This design was run with modified .lib files in place of the original ASAP7 PDK's. Gate delays, capacitances and power were changed (see the excerpt below), so these are not the results of the original ASAP7. The PDK's .lef, .gds and wire RC files are unchanged.

===== config.mk =====
export PLATFORM = asap7
export DESIGN_NAME = cpu_run_ctrl
export DESIGN_NICKNAME = d
export VERILOG_FILES = /design/src/rtl/cpu_run_pkg.sv /design/src/rtl/cpu_run_cnt.sv /design/src/rtl/cpu_run_ctrl.sv
export SDC_FILE = /design/constraint.sdc
export NUM_CORES = 1
export LEC_CHECK = 0
export BUFFER_PORTS_ARGS = -buffer_cell BUFx4_ASAP7_75t_R
export CAP_MARGIN = 20
export CORE_MARGIN = 1
export CORE_UTILIZATION = 25
export CORNER = WC
export DETAILED_ROUTE_END_ITERATION = 7
export GPL_TIMING_DRIVEN = 0
export HOLD_SLACK_MARGIN = 5.0
export SLEW_MARGIN = 25
export SYNTH_ARGS = -nofsm -noshare
export SYNTH_HDL_FRONTEND = slang
export SYNTH_SLANG_ARGS = --single-unit
export WC_NLDM_LIB_FILES = /design/modified/asap7sc7p5t_AO_RVT_SS_nldm_211120.lib /design/modified/asap7sc7p5t_INVBUF_RVT_SS_nldm_220122.lib /design/modified/asap7sc7p5t_OA_RVT_SS_nldm_211120.lib /design/modified/asap7sc7p5t_SIMPLE_RVT_SS_nldm_211120.lib /design/modified/asap7sc7p5t_SEQ_RVT_SS_nldm_220123.lib

===== constraint.sdc =====
# times in ps, capacitances in fF
create_clock -name clk -period 840 [get_ports clk]
set_input_delay 0 -clock clk [delete_from_list [all_inputs] [get_ports clk]]
set_output_delay 0 -clock clk [all_outputs]
set_load 1 [all_outputs]

===== src/rtl/cpu_run_pkg.sv =====
`default_nettype none
// ============================================================================
// cpu_run_pkg : state encoding and halt-instruction decode for cpu_run_ctrl
// Rev 1.0
// ============================================================================
package cpu_run_pkg;

    localparam logic [4:0] DEFAULT_HALT_OPCODE = 5'b11100;

    typedef enum logic [2:0] {
        HOLD  = 3'd0,
        RUN   = 3'd1,
        DRAIN = 3'd2,
        RD    = 3'd3,
        WAIT  = 3'd4,
        DONE  = 3'd5
    } run_state_e;

    // Halt = opcode match with the operand field all-zero or all-one.
    function automatic logic is_halt(
        input logic [63:0] instr,
        input int          instr_w,
        input int          opcode_w,
        input logic [63:0] halt_opcode
    );
        logic [63:0] opmask;
        logic [63:0] operand;
        logic [63:0] opcode;
        int          op_w;
        op_w    = instr_w - opcode_w;
        opmask  = (64'd1 << op_w) - 64'd1;
        operand = instr & opmask;
        opcode  = (instr >> op_w) & ((64'd1 << opcode_w) - 64'd1);
        return (opcode == halt_opcode) && ((operand == 64'd0) || (operand == opmask));
    endfunction

endpackage
`default_nettype wire


===== src/rtl/cpu_run_cnt.sv =====
`default_nettype none
// ============================================================================
// cpu_run_cnt : loadable down-counter with zero / one terminal flags
// Rev 1.0
// ============================================================================
module cpu_run_cnt #(
    parameter int WIDTH = 8
) (
    input  logic             clk,
    input  logic             rst,
    input  logic             i_load,
    input  logic [WIDTH-1:0] i_load_val,
    input  logic             i_dec,
    output logic             o_zero,
    output logic             o_one
);

    logic [WIDTH-1:0] r_count;

    always_ff @(posedge clk or posedge rst) begin
        if (rst) begin
            r_count <= '0;
        end else if (i_load) begin
            r_count <= i_load_val;
        end else if (i_dec && (r_count != '0)) begin
            r_count <= r_count - 1'b1;
        end
    end

    assign o_zero = (r_count == '0);
    assign o_one  = (r_count == WIDTH'(1));

endmodule
`default_nettype wire


===== src/rtl/cpu_run_ctrl.sv =====
`default_nettype none
// ============================================================================
// cpu_run_ctrl : core reset sequencing, halt detection, pipeline drain and
//                data-memory window dump over a valid/ready stream
// Rev 1.0
// ============================================================================
module cpu_run_ctrl
    import cpu_run_pkg::*;
#(
    parameter int                  INSTR_W      = 16,
    parameter int                  OPCODE_W     = 5,
    parameter logic [OPCODE_W-1:0] HALT_OPCODE  = DEFAULT_HALT_OPCODE,
    parameter int                  ADDR_W       = 8,
    parameter int                  DATA_W       = 16,
    parameter int                  HOLD_CYCLES  = 4,
    parameter int                  DRAIN_CYCLES = 10,
    parameter int                  DUMP_BASE    = 1,
    parameter int                  DUMP_COUNT   = 1,
    parameter int                  RUN_TIMEOUT  = 65535
) (
    input  logic               clk,
    input  logic               reset,
    input  logic               restart,
    input  logic [INSTR_W-1:0] instr,
    output logic               core_reset,
    output logic               mem_rd_en,
    output logic [ADDR_W-1:0]  mem_addr,
    input  logic [DATA_W-1:0]  mem_rdata,
    output logic               dump_valid,
    input  logic               dump_ready,
    output logic [DATA_W-1:0]  dump_data,
    output logic               dump_last,
    output logic               done,
    output logic               timed_out
);

    localparam int c_CNT_MAX0 = (HOLD_CYCLES > DRAIN_CYCLES) ? HOLD_CYCLES : DRAIN_CYCLES;
    localparam int c_CNT_MAX  = (c_CNT_MAX0 > DUMP_COUNT) ? c_CNT_MAX0 : DUMP_COUNT;
    localparam int c_CNT_W    = $clog2(c_CNT_MAX + 1);
    localparam int c_RUN_W    = (RUN_TIMEOUT < 2) ? 1 : $clog2(RUN_TIMEOUT + 1);

    run_state_e          r_state;
    logic                r_core_reset;
    logic                r_mem_rd_en;
    logic [ADDR_W-1:0]   r_mem_addr;
    logic                r_dump_valid;
    logic [DATA_W-1:0]   r_dump_data;
    logic                r_done;
    logic                r_timed_out;
    logic [c_RUN_W-1:0]  r_run_cnt;

    logic                w_cnt_load;
    logic [c_CNT_W-1:0]  w_cnt_val;
    logic                w_cnt_dec;
    logic                w_cnt_zero;
    logic                w_cnt_one;
    logic                w_halt;
    logic                w_timeout;
    logic                w_hold_done;
    logic                w_xfer;

    assign w_halt    = is_halt(64'(instr), INSTR_W, OPCODE_W, 64'(HALT_OPCODE));
    assign w_timeout = (RUN_TIMEOUT != 0) && (r_run_cnt == c_RUN_W'(RUN_TIMEOUT - 1));
    assign w_xfer    = r_dump_valid && dump_ready;

    // The shared counter sits at zero on HOLD entry; the first HOLD cycle
    // loads HOLD_CYCLES-1 and the exit happens when it reaches one.
    assign w_hold_done = w_cnt_zero ? (HOLD_CYCLES == 1) : w_cnt_one;

    always_comb begin
        w_cnt_load = 1'b0;
        w_cnt_val  = '0;
        w_cnt_dec  = 1'b0;
        case (r_state)
            HOLD: begin
                if (!w_hold_done) begin
                    if (w_cnt_zero) begin
                        w_cnt_load = 1'b1;
                        w_cnt_val  = c_CNT_W'(HOLD_CYCLES - 1);
                    end else begin
                        w_cnt_dec = 1'b1;
                    end
                end
            end
            RUN: begin
                if (w_halt || w_timeout) begin
                    w_cnt_load = 1'b1;
                    w_cnt_val  = c_CNT_W'(DRAIN_CYCLES);
                end
            end
            DRAIN: begin
                if (w_cnt_zero) begin
                    w_cnt_load = 1'b1;
                    w_cnt_val  = c_CNT_W'(DUMP_COUNT);
                end else begin
                    w_cnt_dec = 1'b1;
                end
            end
            WAIT: begin
                w_cnt_dec = w_xfer && !w_cnt_one;
            end
            DONE: begin
                w_cnt_load = restart;
            end
            default: begin
            end
        endcase
    end

    cpu_run_cnt #(
        .WIDTH (c_CNT_W)
    ) u_cnt (
        .clk        (clk),
        .rst        (reset),
        .i_load     (w_cnt_load),
        .i_load_val (w_cnt_val),
        .i_dec      (w_cnt_dec),
        .o_zero     (w_cnt_zero),
        .o_one      (w_cnt_one)
    );

    always_ff @(posedge clk or posedge reset) begin
        if (reset) begin
            r_state      <= HOLD;
            r_core_reset <= 1'b1;
            r_mem_rd_en  <= 1'b0;
            r_mem_addr   <= '0;
            r_dump_valid <= 1'b0;
            r_dump_data  <= '0;
            r_done       <= 1'b0;
            r_timed_out  <= 1'b0;
            r_run_cnt    <= '0;
        end else begin
            r_mem_rd_en <= 1'b0;
            case (r_state)
                HOLD: begin
                    if (w_hold_done) begin
                        r_state      <= RUN;
                        r_core_reset <= 1'b0;
                    end
                end
                RUN: begin
                    r_run_cnt <= r_run_cnt + 1'b1;
                    if (w_halt) begin
                        r_state <= DRAIN;
                    end else if (w_timeout) begin
                        r_state     <= DRAIN;
                        r_timed_out <= 1'b1;
                    end
                end
                DRAIN: begin
                    if (w_cnt_zero) begin
                        r_state     <= RD;
                        r_mem_rd_en <= 1'b1;
                        r_mem_addr  <= ADDR_W'(DUMP_BASE);
                    end
                end
                RD: begin
                    r_state <= WAIT;
                end
                WAIT: begin
                    if (!r_dump_valid) begin
                        r_dump_data  <= mem_rdata;
                        r_dump_valid <= 1'b1;
                    end else if (dump_ready) begin
                        r_dump_valid <= 1'b0;
                        if (w_cnt_one) begin
                            r_state      <= DONE;
                            r_done       <= 1'b1;
                            r_core_reset <= 1'b1;
                        end else begin
                            // Next read issues on the handshake edge: 3-cycle word period.
                            r_state     <= RD;
                            r_mem_rd_en <= 1'b1;
                            r_mem_addr  <= r_mem_addr + 1'b1;
                        end
                    end
                end
                DONE: begin
                    if (restart) begin
                        r_state     <= HOLD;
                        r_done      <= 1'b0;
                        r_timed_out <= 1'b0;
                        r_run_cnt   <= '0;
                    end
                end
                default: begin
                    r_state <= HOLD;
                end
            endcase
        end
    end

    assign core_reset = r_core_reset;
    assign mem_rd_en  = r_mem_rd_en;
    assign mem_addr   = r_mem_addr;
    assign dump_valid = r_dump_valid;
    assign dump_data  = r_dump_data;
    assign dump_last  = r_dump_valid && w_cnt_one;
    assign done       = r_done;
    assign timed_out  = r_timed_out;

endmodule
`default_nettype wire


===== asap7_excerpts/config.mk =====
# Excerpt of asap7/config.mk
# A value set with ?= is a default, which the design's own settings replace.
export DONT_USE_CELLS          = *x1p*_ASAP7* *xp*_ASAP7*
export DONT_USE_CELLS          += SDF* ICG*
export MIN_ROUTING_LAYER       ?= M2
export MIN_CLK_ROUTING_LAYER   ?= M4
export MAX_ROUTING_LAYER       ?= M7

===== asap7_excerpts/tech.lef =====
# Excerpt of asap7/lef/asap7_tech_1x_201209.lef
LAYER M2
  TYPE ROUTING ;
  DIRECTION HORIZONTAL ;
  WIDTH 0.018 ;
  PITCH 0.045 0.036 ;
END M2
LAYER M3
  TYPE ROUTING ;
  DIRECTION VERTICAL ;
  PITCH 0.036 ;
  WIDTH 0.018 ;
END M3
LAYER M4
  TYPE ROUTING ;
  DIRECTION HORIZONTAL ;
  PITCH 0.048 ;
  WIDTH 0.024 ;
END M4
LAYER M5
  TYPE ROUTING ;
  DIRECTION VERTICAL ;
  PITCH 0.048 ;
  WIDTH 0.024 ;
END M5
LAYER M6
  TYPE ROUTING ;
  DIRECTION HORIZONTAL ;
  PITCH 0.064 ;
  WIDTH 0.032 ;
END M6
LAYER M7
  TYPE ROUTING ;
  DIRECTION VERTICAL ;
  PITCH 0.064 ;
  WIDTH 0.032 ;
  TYPE ROUTING ;
  DIRECTION VERTICAL ;
END M7
# Excerpt of asap7/lef/asap7sc7p5t_28_R_1x_220121a.lef
SITE asap7sc7p5t
  CLASS CORE ;
  SIZE 0.054 BY 0.270 ;
END asap7sc7p5t

===== asap7_excerpts/setRC.tcl =====
# Excerpt of asap7/setRC.tcl
# Resistance in kohm and capacitance in fF, per um of wire. Final timing uses extracted values instead.
set_layer_rc -layer M2 -resistance 4.62311E-02 -capacitance 1.84542E-01
set_layer_rc -layer M3 -resistance 3.63251E-02 -capacitance 1.53955E-01
set_layer_rc -layer M4 -resistance 2.03083E-02 -capacitance 1.89434E-01
set_layer_rc -layer M5 -resistance 1.93005E-02 -capacitance 1.71593E-01
set_layer_rc -layer M6 -resistance 1.18619E-02 -capacitance 1.76146E-01
set_layer_rc -layer M7 -resistance 1.25311E-02 -capacitance 1.47030E-01
set_wire_rc -signal -resistance 3.23151E-02 -capacitance 1.73323E-01
set_wire_rc -clock -resistance 5.13971E-02 -capacitance 1.44549E-01

===== asap7_excerpts/modified/cells.lib =====
/* modified .lib: these are not the original PDK's values */
/* An excerpt, not the whole library; the values are the modified ones that the flow read. Cells:
   for some kinds of gate, the type with the most instances after synthesis (run 1). It also covers
   part of the worst setup path after synthesis (run 1). Some of that path's arcs have their delay
   table, with only the index points near the path's slews and loads. Of an arc's conditions, only
   those that set its delay on the path are kept. The other tables are samples, cut to their first
   index points. All files have the units and conditions of the first. Everything else is left out.
   */
/* /design/modified/asap7sc7p5t_AO_RVT_SS_nldm_211120.lib (modified) */
library (asap7sc7p5t_AO_RVT_SS_nldm_211120) {
  delay_model : table_lookup;
  capacitive_load_unit (1,ff);
  leakage_power_unit : "1pW";
  time_unit : "1ps";
  voltage_unit : "1V";
  nom_voltage : 0.63;
  lu_table_template (delay_template_7x7_x1) {
    variable_1 : input_net_transition;
    variable_2 : total_output_net_capacitance;
  }
  cell (AO21x1_ASAP7_75t_R) {
    area : 0.08748;
    leakage_power () {
      value : 2441.22;
    }
    pin (Y) {
      direction : output;
      function : "(A1 * A2) + (B)";
      timing () {
        related_pin : "A1";
        timing_sense : positive_unate;
        timing_type : combinational;
        cell_rise (delay_template_7x7_x1) {
          index_1 ("5, 10, 20");
          index_2 ("0.72, 1.44");
          values ( \
            "26.2475, 31.8328", \
            "27.5907, 33.1793", \
            "30.1886, 35.7407" \
          );
        }
      }
    }
    pin (A1) {
      direction : input;
      capacitance : 0.375589;
      rise_capacitance : 0.375589;
      fall_capacitance : 0.370154;
    }
    pin (A2) {
      direction : input;
      capacitance : 0.385624;
      rise_capacitance : 0.38545;
      fall_capacitance : 0.385624;
    }
    pin (B) {
      direction : input;
      capacitance : 0.386273;
      rise_capacitance : 0.383499;
      fall_capacitance : 0.386273;
    }
  }
}
/* /design/modified/asap7sc7p5t_INVBUF_RVT_SS_nldm_220122.lib (modified) */
library (asap7sc7p5t_INVBUF_RVT_SS_nldm_211120) {
  lu_table_template (delay_template_7x7_x1) {
    variable_1 : input_net_transition;
    variable_2 : total_output_net_capacitance;
  }
  cell (BUFx2_ASAP7_75t_R) {
    area : 0.0729;
    leakage_power () {
      value : 1867.04;
    }
    pin (Y) {
      direction : output;
      function : "A";
      timing () {
        related_pin : "A";
        timing_sense : positive_unate;
        timing_type : combinational;
        cell_rise (delay_template_7x7_x1) {
          index_1 ("5, 10");
          index_2 ("1.44, 2.88");
          values ( \
            "25.1393, 30.5959", \
            "27.0933, 32.5744" \
          );
        }
      }
    }
    pin (A) {
      direction : input;
      capacitance : 0.52676;
      rise_capacitance : 0.52676;
      fall_capacitance : 0.52663;
    }
  }
  cell (INVx1_ASAP7_75t_R) {
    area : 0.04374;
    leakage_power () {
      value : 1138.52;
    }
    pin (Y) {
      direction : output;
      function : "!A";
      timing () {
        related_pin : "A";
        timing_sense : negative_unate;
        timing_type : combinational;
        cell_rise (delay_template_7x7_x1) {
          index_1 ("5, 10, 20");
          index_2 ("0.72, 1.44");
          values ( \
            "15.4008, 22.6661", \
            "18.1435, 25.4589", \
            "23.5755, 31.0446" \
          );
        }
      }
    }
    pin (A) {
      direction : input;
      capacitance : 0.480376;
      rise_capacitance : 0.480376;
      fall_capacitance : 0.479833;
    }
  }
}
/* /design/modified/asap7sc7p5t_OA_RVT_SS_nldm_211120.lib (modified) */
library (asap7sc7p5t_OA_RVT_SS_nldm_211120) {
  lu_table_template (delay_template_7x7_x1) {
    variable_1 : input_net_transition;
    variable_2 : total_output_net_capacitance;
  }
  cell (OA21x2_ASAP7_75t_R) {
    area : 0.10206;
    leakage_power () {
      value : 3169.51;
    }
    pin (Y) {
      direction : output;
      function : "(A1 * B) + (A2 * B)";
      timing () {
        related_pin : "A1";
        timing_sense : positive_unate;
        timing_type : combinational;
        cell_rise (delay_template_7x7_x1) {
          index_1 ("5, 10");
          index_2 ("1.44, 2.88, 5.76");
          values ( \
            "35.6328, 42.4794, 54.4294", \
            "37.4395, 44.2955, 56.2494" \
          );
        }
      }
    }
    pin (A1) {
      direction : input;
      capacitance : 0.487355;
      rise_capacitance : 0.482914;
      fall_capacitance : 0.487355;
    }
    pin (A2) {
      direction : input;
      capacitance : 0.515778;
      rise_capacitance : 0.515778;
      fall_capacitance : 0.515038;
    }
    pin (B) {
      direction : input;
      capacitance : 0.505028;
      rise_capacitance : 0.505028;
      fall_capacitance : 0.49927;
    }
  }
}
/* /design/modified/asap7sc7p5t_SIMPLE_RVT_SS_nldm_211120.lib (modified) */
library (asap7sc7p5t_SIMPLE_RVT_SS_nldm_211120) {
  lu_table_template (delay_template_7x7_x1) {
    variable_1 : input_net_transition;
    variable_2 : total_output_net_capacitance;
  }
  power_lut_template (power_template_7x7_x1) {
    variable_1 : input_transition_time;
    variable_2 : total_output_net_capacitance;
  }
  cell (AND2x4_ASAP7_75t_R) {
    area : 0.1458;
    pin (Y) {
      direction : output;
      function : "(A * B)";
      timing () {
        related_pin : "B";
        timing_sense : positive_unate;
        timing_type : combinational;
        cell_rise (delay_template_7x7_x1) {
          index_1 ("20, 40");
          index_2 ("2.88, 5.76, 11.52");
          values ( \
            "29.4882, 34.6996, 43.9714", \
            "35.2177, 40.419, 49.6815" \
          );
        }
      }
    }
    pin (A) {
      direction : input;
      capacitance : 0.86706;
      rise_capacitance : 0.86706;
      fall_capacitance : 0.849272;
    }
    pin (B) {
      direction : input;
      capacitance : 0.832534;
      rise_capacitance : 0.832044;
      fall_capacitance : 0.832534;
    }
  }
  cell (AND3x1_ASAP7_75t_R) {
    area : 0.08748;
    leakage_power () {
      value : 1372.1;
    }
    pin (Y) {
      direction : output;
      function : "(A * B * C)";
    }
    pin (A) {
      direction : input;
      capacitance : 0.499288;
      rise_capacitance : 0.497812;
      fall_capacitance : 0.499288;
    }
    pin (B) {
      direction : input;
      capacitance : 0.465131;
      rise_capacitance : 0.465131;
      fall_capacitance : 0.456805;
    }
    pin (C) {
      direction : input;
      capacitance : 0.464412;
      rise_capacitance : 0.464412;
      fall_capacitance : 0.454478;
    }
  }
  cell (NAND2x1_ASAP7_75t_R) {
    area : 0.08748;
    leakage_power () {
      value : 1682.83;
    }
    pin (Y) {
      direction : output;
      function : "(!A) + (!B)";
      timing () {
        related_pin : "A";
        timing_sense : negative_unate;
        timing_type : combinational;
        cell_rise (delay_template_7x7_x1) {
          index_1 ("5, 10, 20");
          index_2 ("0.72, 1.44, 2.88");
          values ( \
            "20.6818, 27.2397, 40.0792", \
            "22.9535, 29.5678, 42.4605", \
            "27.8414, 34.4155, 47.3087" \
          );
        }
      }
      internal_power () {
        related_pin : "B";
        rise_power (power_template_7x7_x1) {
          index_1 ("5, 10");
          index_2 ("0.72, 1.44, 2.88");
          values ( \
            "0.156382, 0.161274, 0.164832", \
            "0.14996, 0.156084, 0.160326" \
          );
        }
      }
    }
    pin (A) {
      direction : input;
      capacitance : 0.693674;
      rise_capacitance : 0.693674;
      fall_capacitance : 0.669315;
    }
    pin (B) {
      direction : input;
      capacitance : 0.693333;
      rise_capacitance : 0.693264;
      fall_capacitance : 0.693333;
    }
  }
  cell (NOR2x1_ASAP7_75t_R) {
    area : 0.08748;
    leakage_power () {
      value : 1609.51;
    }
    pin (Y) {
      direction : output;
      function : "(!A * !B)";
      timing () {
        related_pin : "A";
        timing_sense : negative_unate;
        timing_type : combinational;
        cell_rise (delay_template_7x7_x1) {
          index_1 ("5, 10, 20");
          index_2 ("0.72, 1.44");
          values ( \
            "16.8731, 22.4997", \
            "18.8479, 24.5163", \
            "22.2667, 27.9774" \
          );
        }
      }
    }
    pin (A) {
      direction : input;
      capacitance : 0.789772;
      rise_capacitance : 0.766997;
      fall_capacitance : 0.789772;
    }
    pin (B) {
      direction : input;
      capacitance : 0.802749;
      rise_capacitance : 0.802749;
      fall_capacitance : 0.801302;
    }
  }
  cell (OR3x1_ASAP7_75t_R) {
    area : 0.08748;
    leakage_power () {
      value : 1802.61;
    }
    pin (Y) {
      direction : output;
      function : "(A) + (B) + (C)";
      timing () {
        related_pin : "C";
        timing_sense : positive_unate;
        timing_type : combinational;
        cell_fall (delay_template_7x7_x1) {
          index_1 ("20, 40");
          index_2 ("1.44, 2.88, 5.76");
          values ( \
            "47.1478, 55.3637, 69.4512", \
            "50.4831, 58.6709, 72.7931" \
          );
        }
      }
      internal_power () {
        related_pin : "C";
        rise_power (power_template_7x7_x1) {
          index_1 ("5, 10, 20");
          index_2 ("0.72, 1.44, 2.88");
          values ( \
            "0.114185, 0.11828, 0.121511", \
            "0.111902, 0.115999, 0.119447", \
            "0.106305, 0.109754, 0.113389" \
          );
        }
      }
    }
    pin (A) {
      direction : input;
      capacitance : 0.527212;
      rise_capacitance : 0.527212;
      fall_capacitance : 0.526501;
    }
    pin (B) {
      direction : input;
      capacitance : 0.490467;
      rise_capacitance : 0.484137;
      fall_capacitance : 0.490467;
    }
    pin (C) {
      direction : input;
      capacitance : 0.490967;
      rise_capacitance : 0.48239;
      fall_capacitance : 0.490967;
    }
  }
  cell (TIEHIx1_ASAP7_75t_R) {
    area : 0.04374;
    leakage_power () {
      value : 1.34294;
    }
    pin (H) {
      direction : output;
      function : "1";
    }
  }
  cell (XOR2x2_ASAP7_75t_R) {
    area : 0.16038;
    leakage_power () {
      value : 3291.53;
    }
    pin (Y) {
      direction : output;
      function : "(A * !B) + (!A * B)";
      timing () {
        related_pin : "B";
        timing_sense : negative_unate;
        timing_type : combinational;
        when : "A";
        cell_rise (delay_template_7x7_x1) {
          index_1 ("20, 40");
          index_2 ("1.44, 2.88, 5.76");
          values ( \
            "71.9438, 80.021, 93.9256", \
            "80.91, 88.9649, 102.893" \
          );
        }
      }
    }
    pin (A) {
      direction : input;
      capacitance : 0.711694;
      rise_capacitance : 0.658146;
      fall_capacitance : 0.711694;
    }
    pin (B) {
      direction : input;
      capacitance : 0.756971;
      rise_capacitance : 0.756971;
      fall_capacitance : 0.750248;
    }
  }
}
/* /design/modified/asap7sc7p5t_SEQ_RVT_SS_nldm_220123.lib (modified) */
library (asap7sc7p5t_SEQ_RVT_SS_nldm_220123) {
  lu_table_template (delay_template_7x7) {
    variable_1 : input_net_transition;
    variable_2 : total_output_net_capacitance;
  }
  power_lut_template (passive_power_template_7x1) {
    variable_1 : input_transition_time;
  }
  cell (DFFASRHQNx1_ASAP7_75t_R) {
    area : 0.37908;
    leakage_power () {
      value : 6006.59;
    }
    pin (QN) {
      direction : output;
      function : "IQN";
      timing () {
        related_pin : "CLK";
        timing_sense : non_unate;
        timing_type : rising_edge;
        cell_fall (delay_template_7x7) {
          index_1 ("5, 10");
          index_2 ("1.44, 2.88, 5.76");
          values ( \
            "130.063, 150.646, 180.444", \
            "132.75, 153.338, 183.115" \
          );
        }
      }
    }
    pin (CLK) {
      direction : input;
      capacitance : 0.308127;
      rise_capacitance : 0.308127;
      fall_capacitance : 0.307711;
      internal_power () {
        when : "(!D * !RESETN * !SETN * !QN)";
        rise_power (passive_power_template_7x1) {
          index_1 ("5, 10");
          values ( \
            "0.216513, 0.21491" \
          );
        }
      }
    }
    pin (D) {
      direction : input;
      capacitance : 0.374746;
      rise_capacitance : 0.374746;
      fall_capacitance : 0.370402;
    }
    pin (RESETN) {
      direction : input;
      capacitance : 0.499858;
      rise_capacitance : 0.499858;
      fall_capacitance : 0.497757;
    }
    pin (SETN) {
      direction : input;
      capacitance : 0.728751;
      rise_capacitance : 0.728751;
      fall_capacitance : 0.728389;
    }
    ff (IQN,IQNN) {
      clear : "!SETN";
      clocked_on : "CLK";
      next_state : "!D";
      preset : "!RESETN";
    }
  }
}

Results with the modified .lib:
=== The excerpt's cells in the synthesized netlist (run 1) ===
{| class="wikitable"
|+ Instances and area
! cell type !! count !! area of all instances (µm²)
|-
| DFFASRHQNx1 || 52 || 19.712
|-
| INVx1 || 41 || 1.793
|-
| NAND2x1 || 28 || 2.449
|-
| OR3x1 || 21 || 1.837
|-
| OA21x2 || 18 || 1.837
|-
| AND3x1 || 17 || 1.487
|-
| BUFx2 || 12 || 0.875
|-
| NOR2x1 || 9 || 0.787
|-
| AO21x1 || 7 || 0.612
|-
| XOR2x2 || 5 || 0.802
|-
| AND2x4 || 1 || 0.146
|-
| TIEHIx1 || 1 || 0.044
|-
| other types (21) || 78 || 8.748
|-
| all cells || 290 || 41.130
|}

=== Slew, load and delay along the worst setup path after synthesis (run 1) ===
No wires, ideal clock.

* Path kind: reg2reg
* Launch clock arrival: 0.0 ps

{| class="wikitable"
|+ Arcs
! cell type !! timing arc !! transitions !! slew at the input (ps) !! fanout !! output load (fF) !! cell delay (ps)
|-
| DFFASRHQNx1 || CLK to QN || rise to fall || 0.0 || 6 || 3.56 || 155.0
|-
| OR3x1 || B to Y || fall to fall || 96.4 || 1 || 0.42 || 52.1
|-
| OR5x1 || D to Y || fall to fall || 16.6 || 5 || 2.97 || 82.6
|-
| OR2x2 || B to Y || fall to fall || 46.1 || 4 || 2.53 || 46.0
|-
| OR3x1 || C to Y || fall to fall || 21.4 || 3 || 2.04 || 50.8
|-
| XOR2x2 || B to Y || fall to rise || 30.5 || 1 || 0.83 || 73.3
|-
| AND2x4 || B to Y || rise to rise || 22.9 || 1 || 0.37 || 25.8
|}

* Data arrival time: 485.5 ps
* Required time: 792.3 ps
* Setup slack: 306.8 ps

Results with the modified .lib:
==> implementation parameters, run 1 <==
Parameter                              Value

Clock network
  Quantity of hold-fixing buffers added after cts ... 40
  Clk Latency, worst-skew pair ... 84 ps
  Clock tree buffer depth ... 2
  Clock-pin slew on the worst setup and hold paths ... 35 ps
  Clock sink count ... 52
  Number of H-tree levels ... 2
  Number of buffers added by the clock tree synthesis step ... 5
  CTS root buf ... BUFx4_ASAP7_75t_R
  Post-CTS Setup Inserts ... 0
  PostCTS Resize Cnt ... 0
  TritonCTS clock tree ... done

Power and ir drop
  Power density over the cells ... 4400 nW/um2
  Internal power ... 167.9 uW
  Largest voltage drop on the vdd net ... 0.0009734 V
  Total power ... 253.1 uW
  Part of the total power dissipated in the clock network ... 9.2%
  Switching part of the total power ... 33.37%
  Share of total power in sequential cells ... 41.4%
  Static leakage ... 0.7155 uW
  Logic gate share of total power ... 49.4%
  Net switching component of the power ... 84.45 uW

Hold path
  Worst hold stages ... 4
  Worst min path class ... in2reg
  Worst hold path startpoint ... mem_rdata[12]
  Hold worst-path end ... dump_data[12]

Placed design
  Number of placed cells counting well taps ... 502
  Count of input and output buffers ... 65
  Detailed placer's ending HPWL ... 663.3 um
  Weighted congestion at the end of routability-driven global placement ... 0.5379

Timing
  Relative slew slack ... 50.84%
  Hold Violations, Final ... 0
  RSZ-0062 raised after global routing ... false
  Slew at the pin closest to its max-slew limit ... 157.3 ps
  Post-route clock skew ... 5.712 ps
  Post-Route Setup TNS ... 0 ps
  Maximum clock rate ... 1.689 GHz
  Final Critical Period ... 592.0 ps
  Setup-failing EPs final ... 0
  Final worst path period share ... 70.48%
  Max-slew violation count ... 0

Routing
  DRC Markers ... 0
  Routed length per instance ... 1.606 um
  Final Routed Wirelength ... 896 um
  Pre-Repair DR Iteration Count ... 4
  Vias per cell ... 5.765
  Post-route ant nets ... 0
  Detailed router's first-iteration violation count ... 85
  Vias ... 3217

Final layout
  Post-route non-filler standard cell count ... 558
  Relative area change from synthesis to final layout ... 39.84%
  Final antenna diode count ... 0
  Nets ... 501
  Share of cells above drive strength 1 ... 41.38%

Logic synthesis
  Cells after synthesis ... 290
  Sequential share of the synthesized area ... 47.93%
  Synthesis warning total ... 1
  Cell area after technology mapping ... 41.13 um2
  Synth Flop Type ... DFFASRHQNx1_ASAP7_75t_R
  Library cells used by synthesis ... 33
  Average footprint of a synthesized cell ... 0.1418 um2
  Synth Register Bits ... 52
  Post-synthesis async set-or-reset flop share ... 100.0%

Worst setup path
  Logic depth of the worst register-to-register path ... 8
  Element type at the critical path start ... flip-flop
  WP data arrival ... 639 ps
  Critical Path Most Common Cell ... BUFx2_ASAP7_75t_R
  Family with the most delay on the worst path ... flip-flops
  CP max-delay cell ... DFFASRHQNx1_ASAP7_75t_R
  Cell breakdown of the critical path ... INVx3, BUFx6f, OR3x1, OR2x2, BUFx2, NAND2x1, OA21x2, BUFx2
  Crit Path Class ... reg2reg
  Crit path largest cell delay ... 191 ps
  Required time at the worst-slack endpoint ... 887 ps
  Biggest fanout along the worst timing path ... 10
  Endpoint of the worst register-to-register path ... dump_data[1]
  Start of the worst register-to-register path ... r_state[1]
  Worst R2R Setup Slack ... 248 ps
  Element type at the critical path end ... flip-flop
  Buffer and inverter count on the worst path ... 4

GRT
  First-pass GRT wire length ... 1.472 mm
  Gr usage total ... 4.993%
  Via count of the first global-routing pass ... 3081
  Pin count of the biggest net entering global routing ... 25
  Sum of overflow across all layers after global routing ... 0

Die
  Vertical extent of the die ... 14.83 um
  I/O Pins ... 66
  Effective utilization at floorplan ... 25.33%
  Number of rows in the core area ... 47
  Overall die width ... 14.83 um
  Die area ... 219.8 um2
  Placeable core area ... 162.4 um2

Job
  Number of max-cap violations ... 0

Status
  Outcome ... complete, no violations
cell families after synthesis:
| group | Yosys count | share of synthesized area (%) |
|---|---|---|
| buf+inv | 59 | 7.799 |
| other cells | 1 | 0.1063 |
| compound gates | 45 | 12.19 |
| simple gates | 124 | 28.39 |
| flops | 52 | 47.93 |
| xor+xnor | 9 | 3.580 |
cells in the final DEF, fill, tap and decap left out, drive strengths merged:
master,instances
BUF,137
DFFASRHQN,52
TIEHI,52
INV,45
NAND2,28
OR3,21
OA21,18
AND3,17
AND2,14
OR4,11
NOR2,9
AND4,9
OAI21,7
AO21,7
OR2,6
OR5,5
XOR2,5
AOI21,4
XNOR2,4
AND5,3
AO22,2
AO32,2
OA211,2
AO31,1
NOR3,1
OA22,1
AOI211,1
power groups by stage:
stage          sequential [uW]  clock (uW)  combinational [uW]
6_report                   105        23.4                 125
5_1_grt                    106        26.1                 132
4_1_cts                    105        24.3                 125
3_5_place_dp               106           0                 121
3_3_place_gp               106           0                 120
2_1_floorplan              103           0                88.3
per-layer routing:
metal	vias to the layer above	wire length, um	global-route usage [%]
M1	1261	-	-
M2	1789	379	11.97
M3	148	432	9.642
M4	19	69	1.833
M5	0	14	0.9173
M6	0	0	0
M7	-	0	0
worst min-delay path, cell delays in order:
cell and delay [ps]:
BUFx2_ASAP7_75t_R 24, BUFx4_ASAP7_75t_R 38, BUFx2_ASAP7_75t_R 29, OA21x2_ASAP7_75t_R 40
synthesized netlist by cell type, types with 3 or more instances:
| library cell | count | area share, % |
|---|---|---|
| OR2x2_ASAP7_75t_R | 6 | 1.3 |
| OR5x1_ASAP7_75t_R | 5 | 1.4 |
| AOI21x1_ASAP7_75t_R | 4 | 1.1 |
| AND2x2_ASAP7_75t_R | 13 | 2.8 |
| NAND2x1_ASAP7_75t_R | 28 | 6.0 |
| AO21x1_ASAP7_75t_R | 7 | 1.5 |
| OR3x1_ASAP7_75t_R | 21 | 4.5 |
| AND4x1_ASAP7_75t_R | 9 | 2.2 |
| XOR2x2_ASAP7_75t_R | 5 | 1.9 |
| OAI21x1_ASAP7_75t_R | 7 | 2.0 |
| AND3x1_ASAP7_75t_R | 17 | 3.6 |
| DFFASRHQNx1_ASAP7_75t_R | 52 | 48 |
| NOR2x1_ASAP7_75t_R | 9 | 1.9 |
| BUFx2_ASAP7_75t_R | 12 | 2.1 |
| INVx2_ASAP7_75t_R | 3 | 0.43 |
| INVx1_ASAP7_75t_R | 41 | 4.4 |
| OA21x2_ASAP7_75t_R | 18 | 4.5 |
| OR4x1_ASAP7_75t_R | 11 | 2.7 |
registers in the layout, indices dropped and copies added, names as in the netlist:
register,cells
mem_addr,8
dump_data,16
r_state,3
r_run_cnt,16
core_reset,1
timed_out,1
mem_rd_en,1
done,1
dump_valid,1
u_cnt.r_count,4
how the worst max path moves through the flow:
stage                   end          from  cells after the start  slack [ps]
6_report       dump_data[1]    r_state[1]                      8         248
5_1_grt        dump_data[1]    r_state[1]                      8         233
4_1_cts        dump_data[1]    r_state[1]                      8         251
3_5_place_dp    mem_addr[5]    r_state[1]                      7         275
3_3_place_gp     core_reset         reset                      2         225
2_1_floorplan  r_run_cnt[8]  r_run_cnt[1]                      6         307
layout make-up:
type                       instances  area, um2
buffer                            14      1.166
clock buffer                       6     0.7144
fill                             762      104.9
inverter                          45      2.085
multi-input combinational        178      18.17
sequential                        52      19.71
tap                               94      2.741
tie                               52      2.274
timing repair buffer             117      10.66
per-stage QoR:
step	area [um2]	hold WS, ps	utilization, %	setup WS (ps)
finish	57.52	8.735	35.42	248.0
detailed placement	53.16	20.61	32.73	274.7
global placement	52.74	52.33	32.47	225.4
CTS	56.79	5.175	34.97	251.0
global route	57.52	4.442	35.42	232.7
floorplan	43.36	12.81	-	306.8
No activity file was read; power rests on OpenSTA's default activity.
==> run 2: changes to the inputs <==
==> constraint.sdc (replaced) <==
# times in ps, capacitances in fF
create_clock -name clk -period 570 [get_ports clk]
set_input_delay 0 -clock clk [delete_from_list [all_inputs] [get_ports clk]]
set_output_delay 0 -clock clk [all_outputs]
set_load 1 [all_outputs]
Results with the modified .lib:
==> implementation parameters, run 2 (synthesized netlist as in run 1, its figures left out) <==
Parameter                              Value

Timing
  Maximum clock rate ... 1.811 GHz
  Worst hold slack ... 8.970 ps
  Final Critical Period ... 552.1 ps
  Max-slew violation count ... 0
  Final worst path period share ... 96.85%
  Setup-failing EPs final ... 0
  Post-route clock skew ... 5.862 ps
  Relative slew slack ... 59.88%
  Hold Violations, Final ... 0
  Slew at the pin closest to its max-slew limit ... 128.4 ps
  RSZ-0062 raised after global routing ... false
  Setup slack after layout ... 17.95 ps

Job
  Number of max-cap violations ... 0

Final layout
  Share of cells above drive strength 1 ... 42.00%
  Most common library cell in the layout ignoring fill and taps ... BUFx4_ASAP7_75t_R
  Most used cells in the layout excluding fill and tap cells ... BUFx4_ASAP7_75t_R (70), BUFx2_ASAP7_75t_R (66), DFFASRHQNx1_ASAP7_75t_R (52), TIEHIx1_ASAP7_75t_R (52), INVx1_ASAP7_75t_R (40)
  Relative area change from synthesis to final layout ... 40.77%
  Nets ... 506
  Layout Cell Area excl Fill ... 57.90 um2
  Finished Core Util ... 35.65%
  Final antenna diode count ... 0

Worst setup path
  Buffer and inverter count on the worst path ... 1
  Beginning of the critical path ... r_state[2]
  Required time at the worst-slack endpoint ... 615 ps
  Crit path largest cell delay ... 146 ps
  Start of the worst register-to-register path ... r_state[2]
  WP data arrival ... 597 ps
  Worst R2R Setup Slack ... 18 ps
  CP max-delay cell ... DFFASRHQNx1_ASAP7_75t_R
  Logic depth of the worst register-to-register path ... 7
  Endpoint of the worst register-to-register path ... r_run_cnt[8]
  Cell breakdown of the critical path ... BUFx6f, NOR2x1, OR5x1, OR2x2, OR3x1, XOR2x2, AND2x4
  Family with the most delay on the worst path ... simple AND/OR/NAND/NOR gates
  Element type at the critical path start ... flip-flop
  Biggest fanout along the worst timing path ... 10
  Crit Path Class ... reg2reg
  Element type at the critical path end ... flip-flop

Die
  Number of rows in the core area ... 47
  Placeable core area ... 162.4 um2
  Vertical extent of the die ... 14.83 um
  Effective utilization at floorplan ... 25.33%
  Die area ... 219.8 um2
  I/O Pins ... 66
  Overall die width ... 14.83 um

GRT
  Pin count of the biggest net entering global routing ... 25
  Sum of overflow across all layers after global routing ... 0
  Gr usage total ... 4.993%
  First-pass GRT wire length ... 1.472 mm
  Via count of the first global-routing pass ... 3081

Clock network
  Number of buffers added by the clock tree synthesis step ... 5
  CTS root buf ... BUFx4_ASAP7_75t_R
  Clk Latency, worst-skew pair ... 84 ps
  Clock sink count ... 52
  Clock-pin slew on the worst setup and hold paths ... 36 ps
  Clock tree buffer depth ... 2
  PostCTS Resize Cnt ... 0
  Number of H-tree levels ... 2
  TritonCTS clock tree ... done

Placed design
  Detailed placer's ending HPWL ... 663.3 um
  Pre-CTS setup slack ... 4.748 ps
  Weighted congestion at the end of routability-driven global placement ... 0.5379
  Count of input and output buffers ... 65
  Placed Area ... 53.16 um2

Routing
  DRC Markers ... 0
  Vias per cell ... 5.741
  Final Routed Wirelength ... 896 um
  Detailed router's first-iteration violation count ... 90
  Pre-Repair DR Iteration Count ... 4
  Post-route ant nets ... 0
  Routed length per instance ... 1.591 um
  Vias ... 3232

Status
  Outcome ... complete, no violations

Hold path
  Worst hold stages ... 4
  Hold worst-path end ... dump_data[12]
  Worst min path class ... in2reg
  Worst hold path startpoint ... mem_rdata[12]

Power and ir drop
  Static leakage ... 0.7207 uW
  Largest voltage drop on the vdd net ... 0.001433 V
  Total power ... 375.3 uW
  Power density over the cells ... 6482 nW/um2
[run 2: changes by cell type in the layout (fill, tap and decap cells not counted), sizes merged]
cell / previous run / this run
BUF: 137 / 142
[run 2: layout make-up]
cell class | count | area, um2
buffer | 14 | 1.166
clock buffer | 6 | 0.7144
fill | 761 | 104.5
inverter | 45 | 2.085
multi-input combinational | 178 | 18.17
sequential | 52 | 19.71
tap | 94 | 2.741
tie | 52 | 2.274
timing repair buffer | 122 | 11.04
[run 2: power breakdown]
group          internal [uW]  switching (uW)  total, uW
sequential               124            27.3        152
clock                   14.5            19.9       34.4
combinational            110            78.2        189
total                    249             125        375
[run 2: worst max path at each step]
stage                    to  slack (ps)  depth (start not counted)
6_report       r_run_cnt[8]          18                          7
5_1_grt        r_run_cnt[8]           6                          7
4_1_cts         mem_addr[5]           3                          7
3_5_place_dp    mem_addr[5]           5                          7
3_3_place_gp     core_reset         -45                          2
2_1_floorplan  r_run_cnt[8]          37                          6
[run 2: tightest hold or removal path: stages]
cell and delay (ps):
BUFx2_ASAP7_75t_R 24, BUFx4_ASAP7_75t_R 38, BUFx2_ASAP7_75t_R 29, OA21x2_ASAP7_75t_R 40
[run 2: routing by layer]
metal | vias to the layer above | wire [um] | GRT usage [%]
M7 | - | 0 | 0
M6 | 0 | 0 | 0
M5 | 0 | 14 | 0.9173
M4 | 19 | 68 | 1.833
M3 | 152 | 432 | 9.642
M2 | 1790 | 381 | 11.97
M1 | 1271 | - | -
[run 2: timing repair]
action | CTS | global route
endpoints found under the hold margin | 70 | 10
hold buffers | 40 | 10
setup buffers | 0 | 5
endpoints found under the setup margin | 0 | 17
[run 2: metrics by stage]
stage / setup TNS, ps / std cells
floorplan: 0 / 341
global placement: -44.62 / 500
detailed placement: 0 / 502
CTS: 0 / 548
global route: 0 / 563
finish: 0 / 563
==> run 3: changes to the inputs <==
--- a/config.mk
+++ b/config.mk
@@ -7,12 +7,15 @@
 export LEC_CHECK = 0
 export BUFFER_PORTS_ARGS = -buffer_cell BUFx4_ASAP7_75t_R
 export CAP_MARGIN = 20
+export CELL_PAD_IN_SITES_DETAIL_PLACEMENT = 0
+export CELL_PAD_IN_SITES_GLOBAL_PLACEMENT = 1
 export CORE_MARGIN = 1
 export CORE_UTILIZATION = 25
 export CORNER = WC
 export DETAILED_ROUTE_END_ITERATION = 7
 export GPL_TIMING_DRIVEN = 0
 export HOLD_SLACK_MARGIN = 5.0
+export PLACE_DENSITY_LB_ADDON = 0.1
 export SLEW_MARGIN = 25
 export SYNTH_ARGS = -nofsm -noshare
 export SYNTH_HDL_FRONTEND = slang
Results with the modified .lib:
==> implementation parameters, run 3 (synthesized netlist as in run 1, its figures left out) <==
Parameter                              Value

GRT
  Pin count of the biggest net entering global routing ... 21
  Sum of overflow across all layers after global routing ... 0
  First-pass GRT wire length ... 1.571 mm
  Gr usage total ... 5.482%
  Via count of the first global-routing pass ... 3226

Routing
  Post-route ant nets ... 0
  Vias per cell ... 5.655
  Final Routed Wirelength ... 943 um
  DRC Markers ... 0
  Routed length per instance ... 1.651 um
  Vias ... 3229
  Detailed router's first-iteration violation count ... 57
  Pre-Repair DR Iteration Count ... 4

Die
  Effective utilization at floorplan ... 25.33%
  Vertical extent of the die ... 14.83 um
  Overall die width ... 14.83 um
  Placeable core area ... 162.4 um2
  Die area ... 219.8 um2
  I/O Pins ... 66
  Number of rows in the core area ... 47

Status
  Outcome ... complete, no violations

Power and ir drop
  Internal power ... 260.9 uW
  Largest voltage drop on the vdd net ... 0.001324 V
  Share of total power in sequential cells ... 38.3%
  Part of the total power dissipated in the clock network ... 12.0%
  Switching part of the total power ... 32.94%
  Net switching component of the power ... 128.5 uW
  Logic gate share of total power ... 49.7%
  Power density over the cells ... 6638 nW/um2
  Static leakage ... 0.7366 uW

Placed design
  Pre-CTS setup slack ... -5.863 ps
  Count of input and output buffers ... 65
  Weighted congestion at the end of routability-driven global placement ... 0.5288
  Detailed placer's ending HPWL ... 685.9 um

Hold path
  Hold worst-path end ... r_run_cnt[11]
  Worst min path class ... in2reg
  Worst hold path startpoint ... restart
  Worst hold stages ... 5

Clock network
  TritonCTS clock tree ... done
  Number of H-tree levels ... 2
  PostCTS Resize Cnt ... 0
  Clock sink count ... 52
  Clock-pin slew on the worst setup and hold paths ... 37 ps
  CTS root buf ... BUFx4_ASAP7_75t_R
  Clock tree buffer depth ... 2
  Number of buffers added by the clock tree synthesis step ... 5
  Clk Latency, worst-skew pair ... 87 ps

Worst setup path
  Element type at the critical path start ... flip-flop
  Crit Path Class ... reg2reg
  WP data arrival ... 600 ps
  Worst R2R Setup Slack ... 21 ps
  Required time at the worst-slack endpoint ... 620 ps
  Logic depth of the worst register-to-register path ... 6
  Element type at the critical path end ... flip-flop
  Biggest fanout along the worst timing path ... 5
  Start of the worst register-to-register path ... r_run_cnt[2]
  Endpoint of the worst register-to-register path ... r_run_cnt[8]

Final layout
  Share of cells above drive strength 1 ... 42.98%
  Fill cell total of the finished layout ... 844
  Final antenna diode count ... 0
  Most common library cell in the layout ignoring fill and taps ... BUFx2_ASAP7_75t_R
  Nets ... 512
  Most used cells in the layout excluding fill and tap cells ... BUFx2_ASAP7_75t_R (72), BUFx4_ASAP7_75t_R (70), DFFASRHQNx1_ASAP7_75t_R (52), TIEHIx1_ASAP7_75t_R (52), INVx1_ASAP7_75t_R (40)
  Relative area change from synthesis to final layout ... 42.89%

Timing
  Worst hold slack ... 20.88 ps
  RSZ-0062 raised after global routing ... false
  Final Critical Period ... 549.3 ps
  Maximum clock rate ... 1.820 GHz
  Post-route clock skew ... 4.697 ps
  Slew at the pin closest to its max-slew limit ... 128.1 ps
  Relative slew slack ... 59.96%
  Max-slew violation count ... 0
  Hold Violations, Final ... 0
  Final worst path period share ... 96.37%
  Setup-failing EPs final ... 0
  Setup slack after layout ... 20.70 ps

Job
  Number of max-cap violations ... 0
==> run 3: cell types whose count changed in the layout (fill, tap and decap cells not counted), sizes merged <==
| cell | delta |
|---|---|
| BUF | +8 |
==> run 3: layout make-up <==
| cell class | count | area [um2] | area share [%] |
|---|---|---|---|
| plain buffers | 14 | 1.166 | 1.985 |
| clock buffers | 8 | 1.123 | 1.910 |
| inverters | 45 | 2.085 | 3.548 |
| multi-input cells | 178 | 18.17 | 30.91 |
| flip-flops and latches | 52 | 19.71 | 33.54 |
| well taps | 94 | 2.741 | 4.664 |
| tie cells | 52 | 2.274 | 3.870 |
| repair buffers | 128 | 11.50 | 19.57 |
==> run 3: power groups by stage <==
stage / combinational [uW] / sequential [uW] / clock, uW
global placement: 179 / 156 / 0
global route: 206 / 152 / 51.6
finish: 194 / 149 / 46.8
detailed placement: 180 / 156 / 0
floorplan: 130 / 151 / 0
CTS: 194 / 151 / 49.0
==> run 3: worst max path at each step <==
stage / from / end
2_1_floorplan: r_run_cnt[1] / r_run_cnt[8]
3_3_place_gp: reset / core_reset
3_5_place_dp: r_state[1] / mem_addr[5]
4_1_cts: r_state[0] / dump_data[6]
5_1_grt: r_run_cnt[2] / r_run_cnt[8]
6_report: r_run_cnt[2] / r_run_cnt[8]
==> run 3: what timing repair did <==
| item | in CTS | in global routing |
|---|---|---|
| hold buffers | 57 | 0 |
| hold endpoints to repair | 73 | 0 |
| endpoints found under the setup margin | 12 | 3 |
| setup buffers | 3 | 1 |
==> run 3: metal layers <==
metal	up-vias	wire length, um	track usage, %
M7	-	0	0
M6	0	0	0
M5	0	30	1.761
M4	30	58	2.133
M3	112	421	9.791
M2	1803	432	13.31
M1	1284	-	-
==> run 3: metrics by stage <==
stage                     power (uW)  setup TNS, ps  area (um2)  instances  util, %
after CTS                      393.5              0       58.70        570    36.14
final                          390.1              0       58.77        571    36.19
after global routing           409.9              0       58.77        571    36.19
after floorplan                281.1              0       43.36        341        -
after global placement         335.4         -97.87       52.74        500    32.47
after detailed placement       335.7         -7.327       53.19        502    32.75
==> run 3: critical path: stages, from the launching register on <==
cell and delay (ps):
DFFASRHQNx1_ASAP7_75t_R 169, OR3x1_ASAP7_75t_R 50, OR5x1_ASAP7_75t_R 87, OR2x2_ASAP7_75t_R 49, OR3x1_ASAP7_75t_R 53, XOR2x2_ASAP7_75t_R 76, AND2x4_ASAP7_75t_R 26
